$ cat config.mk
export PLATFORM = ihp-sg13g2
export DESIGN_NAME = frame_draw_scheduler
export DESIGN_NICKNAME = d
export VERILOG_FILES = /design/src/rtl/frame_draw_scheduler.sv
export SDC_FILE = /design/constraint.sdc
export NUM_CORES = 1
export LEC_CHECK = 0
export ABC_AREA = 1
export BUFFER_PORTS_ARGS = -buffer_cell sg13g2_buf_4
export CORE_MARGIN = 24
export CORE_UTILIZATION = 46
export DETAILED_ROUTE_END_ITERATION = 10
export PLACE_DENSITY_LB_ADDON = 0.15
export SYNTH_ARGS = -nofsm -noshare
export SYNTH_HDL_FRONTEND = slang
export SYNTH_SLANG_ARGS = --single-unit
$ cat constraint.sdc
create_clock -name clock -period 1.2 [get_ports clock]
set_input_delay 0.06 -clock clock [delete_from_list [all_inputs] [get_ports clock]]
set_output_delay 0.06 -clock clock [all_outputs]
set_load 0.05 [all_outputs]
$ cat src/rtl/frame_draw_scheduler.sv
// Frame sequencer: runs the background drawer, then each active sprite
// drawer, and routes the owning client onto the shared VGA write port.
module frame_draw_scheduler #(
    parameter int NUM_SPR     = 2,
    parameter int COLOR_DEPTH = 9,
    parameter int OFFSET_W    = 7,
    parameter int TIMEOUT     = 8192,
    parameter int TMR_W       = 14
) (
    input  logic                         clock,
    input  logic                         reset,
    input  logic                         frame_tick,
    input  logic [OFFSET_W-1:0]          scroll_offset,
    output logic                         bg_enable,
    output logic [OFFSET_W-1:0]          bg_x_offset,
    input  logic                         bg_done,
    input  logic [7:0]                   bg_x,
    input  logic [6:0]                   bg_y,
    input  logic [COLOR_DEPTH-1:0]       bg_color,
    input  logic                         bg_plot,
    input  logic [NUM_SPR-1:0]           spr_active,
    output logic [NUM_SPR-1:0]           spr_enable,
    input  logic [NUM_SPR-1:0]           spr_done,
    input  logic [NUM_SPR*8-1:0]         spr_x,
    input  logic [NUM_SPR*7-1:0]         spr_y,
    input  logic [NUM_SPR*COLOR_DEPTH-1:0] spr_color,
    input  logic [NUM_SPR-1:0]           spr_plot,
    output logic [7:0]                   vga_x,
    output logic [6:0]                   vga_y,
    output logic [COLOR_DEPTH-1:0]       vga_color,
    output logic                         vga_plot,
    output logic                         busy,
    output logic                         overrun,
    output logic                         timeout_err
);

    localparam int IW = $clog2(NUM_SPR + 1);

    localparam logic [2:0] S_IDLE       = 3'd0;
    localparam logic [2:0] S_BG_START   = 3'd1;
    localparam logic [2:0] S_BG_RUN     = 3'd2;
    localparam logic [2:0] S_SPR_SEL    = 3'd3;
    localparam logic [2:0] S_SPR_START  = 3'd4;
    localparam logic [2:0] S_SPR_RUN    = 3'd5;
    localparam logic [2:0] S_FRAME_DONE = 3'd6;

    logic [2:0]             state, state_n;
    logic [IW-1:0]          idx, idx_n;
    logic [TMR_W-1:0]       wd;
    logic                   pending;
    logic                   in_bg, in_spr, tmo, start;
    logic                   cur_act;
    logic                   sel_done, sel_plot;
    logic [7:0]             sel_x;
    logic [6:0]             sel_y;
    logic [COLOR_DEPTH-1:0] sel_color;

    assign in_bg  = (state == S_BG_START) || (state == S_BG_RUN);
    assign in_spr = (state == S_SPR_START) || (state == S_SPR_RUN);
    assign tmo    = (in_bg || in_spr) && (wd == TMR_W'(TIMEOUT));
    assign start  = frame_tick || pending;
    assign busy   = (state != S_IDLE) && (state != S_FRAME_DONE);

    assign bg_enable = (state == S_BG_START) && !tmo;

    always_comb begin
        spr_enable = '0;
        for (int i = 0; i < NUM_SPR; i++) begin
            if (state == S_SPR_START && idx == IW'(i) && !tmo)
                spr_enable[i] = 1'b1;
        end
    end

    // Client mux: background by default, the indexed sprite while it owns the port.
    always_comb begin
        cur_act   = 1'b0;
        sel_done  = bg_done;
        sel_plot  = bg_plot;
        sel_x     = bg_x;
        sel_y     = bg_y;
        sel_color = bg_color;
        for (int i = 0; i < NUM_SPR; i++) begin
            if (idx == IW'(i)) begin
                cur_act = spr_active[i];
                if (in_spr) begin
                    sel_done  = spr_done[i];
                    sel_plot  = spr_plot[i];
                    sel_x     = spr_x[i*8 +: 8];
                    sel_y     = spr_y[i*7 +: 7];
                    sel_color = spr_color[i*COLOR_DEPTH +: COLOR_DEPTH];
                end
            end
        end
    end

    always_comb begin
        state_n = state;
        idx_n   = idx;
        case (state)
            S_IDLE:
                if (start) state_n = S_BG_START;
            S_BG_START:
                if (tmo) begin
                    state_n = S_SPR_SEL;
                    idx_n   = '0;
                end else if (!bg_done) begin
                    state_n = S_BG_RUN;
                end
            S_BG_RUN:
                if (tmo || bg_done) begin
                    state_n = S_SPR_SEL;
                    idx_n   = '0;
                end
            S_SPR_SEL:
                if (idx == IW'(NUM_SPR)) state_n = S_FRAME_DONE;
                else if (cur_act)        state_n = S_SPR_START;
                else                     idx_n   = idx + IW'(1);
            S_SPR_START:
                if (tmo) begin
                    state_n = S_SPR_SEL;
                    idx_n   = idx + IW'(1);
                end else if (!sel_done) begin
                    state_n = S_SPR_RUN;
                end
            S_SPR_RUN:
                if (tmo || sel_done) begin
                    state_n = S_SPR_SEL;
                    idx_n   = idx + IW'(1);
                end
            S_FRAME_DONE:
                state_n = S_IDLE;
            default:
                state_n = S_IDLE;
        endcase
    end

    always_ff @(posedge clock or posedge reset) begin
        if (reset) begin
            state       <= S_IDLE;
            idx         <= '0;
            wd          <= '0;
            pending     <= 1'b0;
            bg_x_offset <= '0;
            overrun     <= 1'b0;
            timeout_err <= 1'b0;
            vga_plot    <= 1'b0;
            vga_x       <= '0;
            vga_y       <= '0;
            vga_color   <= '0;
        end else begin
            state <= state_n;
            idx   <= idx_n;
            if ((state_n == S_BG_START && state != S_BG_START) ||
                (state_n == S_SPR_START && state != S_SPR_START))
                wd <= '0;
            else if (in_bg || in_spr)
                wd <= wd + TMR_W'(1);
            // A tick landing in the same IDLE cycle as a pending start stays queued.
            if (state == S_IDLE)
                pending <= pending && frame_tick;
            else if (frame_tick)
                pending <= 1'b1;
            overrun <= frame_tick && pending && (state != S_IDLE);
            if (state == S_IDLE && start)
                bg_x_offset <= scroll_offset;
            if (tmo)
                timeout_err <= 1'b1;
            vga_plot  <= (in_bg || in_spr) && sel_plot;
            vga_x     <= (in_bg || in_spr) ? sel_x : '0;
            vga_y     <= (in_bg || in_spr) ? sel_y : '0;
            vga_color <= (in_bg || in_spr) ? sel_color : '0;
        end
    end

endmodule

==> impl_metrics.py, run 1 <==
metrics = {
    "final_layout": {
        "num_antenna_cells": 0,
        "n_fill_cell": 553,
        "stdcell_count": 610,
        "drive_gt1_share_pct": 39.34,
        "utilization_pct": 72.72,
        "syn_to_final_growth_pct": 50.34,
        "fin_nets": 700,
        "fin_area_um2": 8497,
    },
    "clock_network": {
        "cts_tree": "built",
        "cts_sinks": 54,
        "path_clk_slew_ns": 0.05,
        "htreeDepth": 3,
        "insertion_delay_ns": 0.24,
        "cts_buffers": 9,
        "cts_root_buf": "buf_4",
        "clock_path_buffers": 2,
    },
    "sta": {
        "setup_viol": 2,
        "rsz0062_at_grt": "true",
        "setup_slack_ns": -0.01758,
        "fin_crit_sh_pct": 101.5,
        "hold_violations": 0,
        "max_freq_mhz": 821.3,
        "tightest_slew_ns": 0.2285,
        "period_needed_ns": 1.218,
        "tns_ns": -0.03417,
        "slew_headroom_pct": 90.89,
        "drv_fanout": 0,
        "skew_ns": 0.008150,
        "holdWs_ns": 0.01609,
        "maxSlewViolCount": 0,
    },
    "critical_path": {
        "cp-end-kind": "output pin",
        "critPathKind": "reg2out",
        "cpPeakStageDelay_ns": 0.21,
        "crit_arrival_ns": 1.16,
        "rr_worst_depth": 12,
        "timing.rr.start": "state[0]",
        "crit_slowest_cell": "dfrbpq_2",
        "path_buf_inv": 4,
        "rrSetupSlack_ns": 0,
        "reg2reg_to": "idx[1]",
        "required_ns": 1.14,
        "startpoint_type": "register",
        "crit_top_cell": "nor2_2",
        "crit_fanout": 7,
        "crit_family": "buffers and inverters",
        "crit_chain": "inv_4 > nor2_2 > inv_2 > nor2_2 > o21ai_1 > buf_2 > nor2b_1 > buf_4",
    },
    "placement": {
        "pre_cts_ws_ns": -0.01497,
        "port_buffers": 127,
        "placed_area_um2": 7923,
        "hpwl_um": 12810,
        "place_congestion": 0.5685,
        "placedCellCount": 572,
    },
    "hold_path": {
        "hold_path.class": "in2reg",
        "hold_end": "bg_x_offset[0]",
        "whs_path_depth": 2,
        "hold_start": "scroll_offset[0]",
    },
    "die": {
        "io_pins": 128,
        "taps": 0,
        "start_util_pct": 48.37,
        "die_y_um": 158.8,
        "core_area_um2": 11680,
        "fp.dieW_um": 158.8,
        "die_area_um2": 25230,
        "std_cell_rows": 28,
    },
    "yosys": {
        "yosysTopAreaCellShare_pct": 46.81,
        "synth_nets": 482,
        "ys_types": 27,
        "synthCells": 392,
        "synth.most_common_cell": "a21oi_1",
        "syn_area_um2": 5652,
        "synth_ff_type": "dfrbpq_1",
        "yosysSeqAreaShare_pct": 46.81,
        "yosysTopAreaCell": "dfrbpq_1",
        "ys_seq_elements": 54,
        "syn_avg_cell_area_um2": 14.42,
        "netlist_top_cells_count": "86 x a21oi_1, 54 x dfrbpq_1, 52 x o21ai_1, 49 x inv_1, 27 x nand2_1",
        "synth_area_leaders": "dfrbpq_1 47%, a21oi_1 14%, o21ai_1 8.3%, inv_1 4.7%, nand2_1 3.5%",
        "synth_warnings": 1,
    },
    "global_routing": {
        "grt_pass1_wl_um": 23650,
        "track_usage_pct": 8.185,
        "grt_remaining_overflow": 0,
        "grt_max_degree": 9,
        "grt_pass1_vias": 3454,
        "grt_antenna_before_repair": 0,
    },
    "run": {
        "drv_cap": 0,
    },
    "drt": {
        "first_pass_iters": 4,
        "ant_nets": 0,
        "drc": 0,
        "drt_iter0_markers": 226,
        "drt_wl_total_um": 15680,
        "viasPerCell": 5.641,
        "vias": 3441,
        "wl_per_cell_um": 25.70,
    },
    "power_and_ir_drop": {
        "p_comb_share_pct": 51.5,
        "p_per_area_nw_per_um2": 999.9,
        "internal_power_mw": 5.303,
        "swShare_pct": 37.58,
        "clockPowerShare_pct": 7.8,
        "seqPwrFrac_pct": 40.6,
        "p_sw_mw": 3.193,
        "p_total_mw": 8.496,
        "ir_worst_vdd_v": 0.01808,
        "p_leak_nw": 267.3,
    },
    "status": {
        "outcome": "finished, violations left",
        "violations": "setup timing",
    },
}
-- power groups by stage --
stage	combinational (mW)	clock (mW)	sequential [mW]
5_1_grt	4.76	0.754	3.49
6_report	4.38	0.665	3.45
3_3_place_gp	3.91	0	3.45
2_1_floorplan	1.80	0	4.12
3_5_place_dp	3.99	0	3.47
4_1_cts	4.05	0.672	3.45
-- how the worst max path moves through the flow --
stage / depth (start not counted) / to / slack [ns] / startpoint
after floorplan: 12 / wd[10] / 0.04 / state[2]
after global placement: 8 / vga_color[7] / 0.03 / idx[0]
after detailed placement: 13 / idx[0] / -0.01 / idx[0]
after CTS: 8 / vga_color[2] / 0.001 / idx[1]
after global routing: 8 / spr_enable[1] / -0.11 / state[2]
final: 8 / spr_enable[0] / -0.02 / state[2]
-- worst reg2reg max path, stage delays in order (launching register included) --
cell      delay (ns)
dfrbpq_2        0.21
buf_1           0.09
nor2_2          0.04
nor2_2          0.10
nand2_2         0.10
nand2_2         0.07
nand2_2         0.07
nand2_2         0.04
nand3_1         0.11
buf_2           0.12
nand2_2         0.04
nand2_1         0.05
nand2_1         0.03
-- cells in the final DEF, fill, tap and decap left out, drive strengths merged --
cell / instances
nand2b: 4
o21ai: 52
nand3: 13
dfrbpq: 54
a22oi: 1
a21oi: 88
and3: 2
nor3: 14
nand4: 2
xnor2: 3
nor2: 33
buf: 232
dlygate4sd3: 4
mux2: 7
inv: 54
nand2: 35
a21o: 1
nor4: 2
nor2b: 9
-- routing by layer --
metal / global-route usage, % / vias up / wire length (um)
Metal5: 0 / - / 0
Metal4: 0.5777 / 0 / 706
Metal3: 12.44 / 106 / 6573
Metal2: 20.69 / 1539 / 8397
Metal1: - / 1796 / -
-- cell families (layout without fill, tap and decap cells) --
family / Yosys count / in the layout / synth area share, %
AOI/OAI and AO/OA: 142 / 142 / 23.08
and+or+nand+nor: 114 / 114 / 18.81
xor gates and xnor gates: 3 / 3 / 0.7705
muxes: 7 / 7 / 2.247
buffers and inverters: 72 / 290 / 8.283
DFF: 54 / 54 / 46.81
-- area by class of cell --
class / instances / area (um^2) / share of cell area (%)
Clock buffer: 9 / 130.6 / 1.537
Clock inverter: 2 / 10.89 / 0.1281
Inverter: 52 / 299.4 / 3.523
Multi-Input combinational cell: 266 / 2658 / 31.28
Sequential cell: 54 / 2662 / 31.33
Timing Repair Buffer: 227 / 2736 / 32.20
-- repair_timing --
item                                    CTS  global route
resized for setup                        12            46
endpoints found under the hold margin     0             4
endpoints found under the setup margin   15            41
pin swaps                                 3            19
setup buffers                             2            22
hold buffers                              0             4
-- registers in the layout (all words and copies together) (netlist names) --
signal	cells
vga_plot	1
vga_x	8
timeout_err	1
wd	14
bg_x_offset	7
vga_y	7
idx	2
vga_color	9
state	3
pending	1
overrun	1
Power figures use the tool's default switching activity.
==> run 2: changes to the inputs <==
--- a/config.mk
+++ b/config.mk
@@ -8,8 +8,10 @@
 export ABC_AREA = 1
 export BUFFER_PORTS_ARGS = -buffer_cell sg13g2_buf_4
 export CORE_MARGIN = 24
-export CORE_UTILIZATION = 46
+export CORE_UTILIZATION = 47
+export CTS_BUF_LIST = sg13g2_buf_4
 export DETAILED_ROUTE_END_ITERATION = 10
+export GPL_ROUTABILITY_DRIVEN = 0
 export PLACE_DENSITY_LB_ADDON = 0.15
 export SYNTH_ARGS = -nofsm -noshare
 export SYNTH_HDL_FRONTEND = slang
==> run 2 against run 1 <==
The flow still finishes with violations (setup timing). Via count fell by 4.0%. Hold slack better by 0.0097 ns. Power decreased by 1.9%. Final cell count down 2.6%. Critical endpoint is now wd[6]. Highest routed layer is now Metal5.
==> impl_metrics.py, run 2 (same netlist as run 1, synthesis figures left out) <==
metrics = {
    "status": {
        "outcome": "finished, violations left",
        "violations": "setup timing",
    },
    "power_and_ir_drop": {
        "p_leak_nw": 268.4,
        "ir_worst_vdd_v": 0.01091,
        "p_per_area_nw_per_um2": 998.0,
    },
    "sta": {
        "skew_ns": 0.006324,
        "hold_violations": 0,
        "setup_viol": 14,
        "fin_crit_sh_pct": 104.3,
        "rsz0062_at_grt": "true",
        "slew_headroom_pct": 90.71,
        "drv_fanout": 0,
        "period_needed_ns": 1.252,
        "setup_slack_ns": -0.05199,
        "tightest_slew_ns": 0.2329,
        "maxSlewViolCount": 0,
        "max_freq_mhz": 798.7,
        "holdWs_ns": 0.02574,
    },
    "final_layout": {
        "num_antenna_cells": 0,
        "final_common_cell": "buf_4",
        "drive_gt1_share_pct": 38.38,
        "utilization_pct": 72.13,
        "reg.largest.list": "wd: 14 flops, vga_color: 9 flops, vga_x: 8 flops",
        "syn_to_final_growth_pct": 47.83,
        "largest_reg_flops": 14,
        "stdcell_count": 594,
        "top_register": "wd",
        "fin_nets": 684,
        "final_cell_mix": "138 x buf_4, 85 x a21oi_1, 52 x o21ai_1",
    },
    "critical_path": {
        "crit_slowest_cell": "dfrbpq_2",
        "startpoint_type": "register",
        "cp-end-kind": "register",
        "path_buf_inv": 3,
        "crit_family": "simple AND/OR/NAND/NOR gates",
        "crit_chain": "buf_2 > nor2_1 > nand3_1 > nor2_2 > nand2_2 > nand2_2 > nand2_2 > nand3_1 > nand2_2 > buf_8 > buf_1 > nor2_2",
        "timing.rr.start": "wd[1]",
        "crit_arrival_ns": 1.37,
        "crit_top_cell": "nand2_2",
        "cpPeakStageDelay_ns": 0.20,
        "required_ns": 1.32,
        "critPathLaunch": "wd[1]",
        "crit_fanout": 7,
        "critPathKind": "reg2reg",
    },
    "placement": {
        "placedCellCount": 572,
        "hpwl_um": 12650,
        "pre_cts_ws_ns": -0.02870,
        "port_buffers": 127,
    },
    "hold_path": {
        "hold_path.class": "in2reg",
        "hold_start": "scroll_offset[1]",
    },
    "drt": {
        "vias": 3304,
        "drt_wl_total_um": 15160,
        "drc": 0,
        "first_pass_iters": 4,
        "ant_nets": 0,
        "wl_per_cell_um": 25.53,
        "drt_iter0_markers": 211,
        "viasPerCell": 5.562,
    },
    "global_routing": {
        "grt_remaining_overflow": 0,
        "grt_antenna_before_repair": 0,
        "grt_pass1_vias": 3246,
        "grt_max_degree": 9,
        "grt_pass1_wl_um": 22640,
        "track_usage_pct": 8.205,
    },
    "clock_network": {
        "cts_sinks": 54,
        "insertion_delay_ns": 0.23,
        "path_clk_slew_ns": 0.05,
        "cts_root_buf": "buf_4",
        "cts_tree": "built",
        "htreeDepth": 3,
        "cts_buffers": 9,
        "clock_path_buffers": 2,
    },
    "die": {
        "std_cell_rows": 28,
        "die_area_um2": 24860,
        "io_pins": 128,
        "die_y_um": 157.7,
        "start_util_pct": 48.79,
        "taps": 0,
        "fp.dieW_um": 157.7,
        "core_area_um2": 11580,
    },
    "run": {
        "drv_cap": 0,
    },
}
-- run 2: cell count changes in the layout (fill, tap and decap cells not counted), sizes merged --
cell | previous run | this run
dlygate4sd3 | 4 | 5
buf | 232 | 215
-- run 2: final cells by class --
class / count / area, um^2
Inverter: 52 / 303.0
Fill cell: 557 / 3228
Timing Repair Buffer: 211 / 2638
Sequential cell: 54 / 2660
Multi-Input combinational cell: 266 / 2613
Clock buffer: 9 / 130.6
Clock inverter: 2 / 10.89
-- run 2: layer usage --
layer | up-vias | wire, um | global-route usage [%]
Metal5 | - | 7 | 0
Metal4 | 4 | 455 | 0
Metal3 | 95 | 6222 | 11.99
Metal2 | 1443 | 8476 | 22.00
Metal1 | 1762 | - | -
-- run 2: final timing paths --
path	cells past startpoint	slack [ns]	end
setup / recovery	12	-0.05	wd[6]
hold reg to reg	1	0.29	timeout_err
min in group asynchronous	2	0.08	vga_y[1]
max in group asynchronous	4	0.75	bg_x_offset[3]
setup reg to reg	12	-0.05	wd[6]
hold / removal	2	0.03	bg_x_offset[1]
-- run 2: report_power, final --
group | total [mW] | internal [mW] | switching, mW
logic | 4.21 | 1.69 | 2.53
registers | 3.46 | 3.28 | 0.186
clock network | 0.665 | 0.282 | 0.383
total | 8.34 | 5.24 | 3.09
-- run 2: repair_timing --
action,CTS,global route
resized for setup,19,34
pin swaps,3,8
hold buffers,0,5
hold endpoints to repair,0,5
setup buffers,0,6
endpoints found under the setup margin,33,42
-- run 2: stage by stage --
step | instance area, um^2 | setup TNS, ns | total power, mW
detailed placement | 7914 | -0.1093 | 7.446
CTS | 8125 | 0 | 8.175
finish | 8355 | -0.2731 | 8.339
global placement | 7914 | 0 | 7.347
global route | 8355 | -2.121 | 8.792
floorplan | 5657 | 0 | 5.917
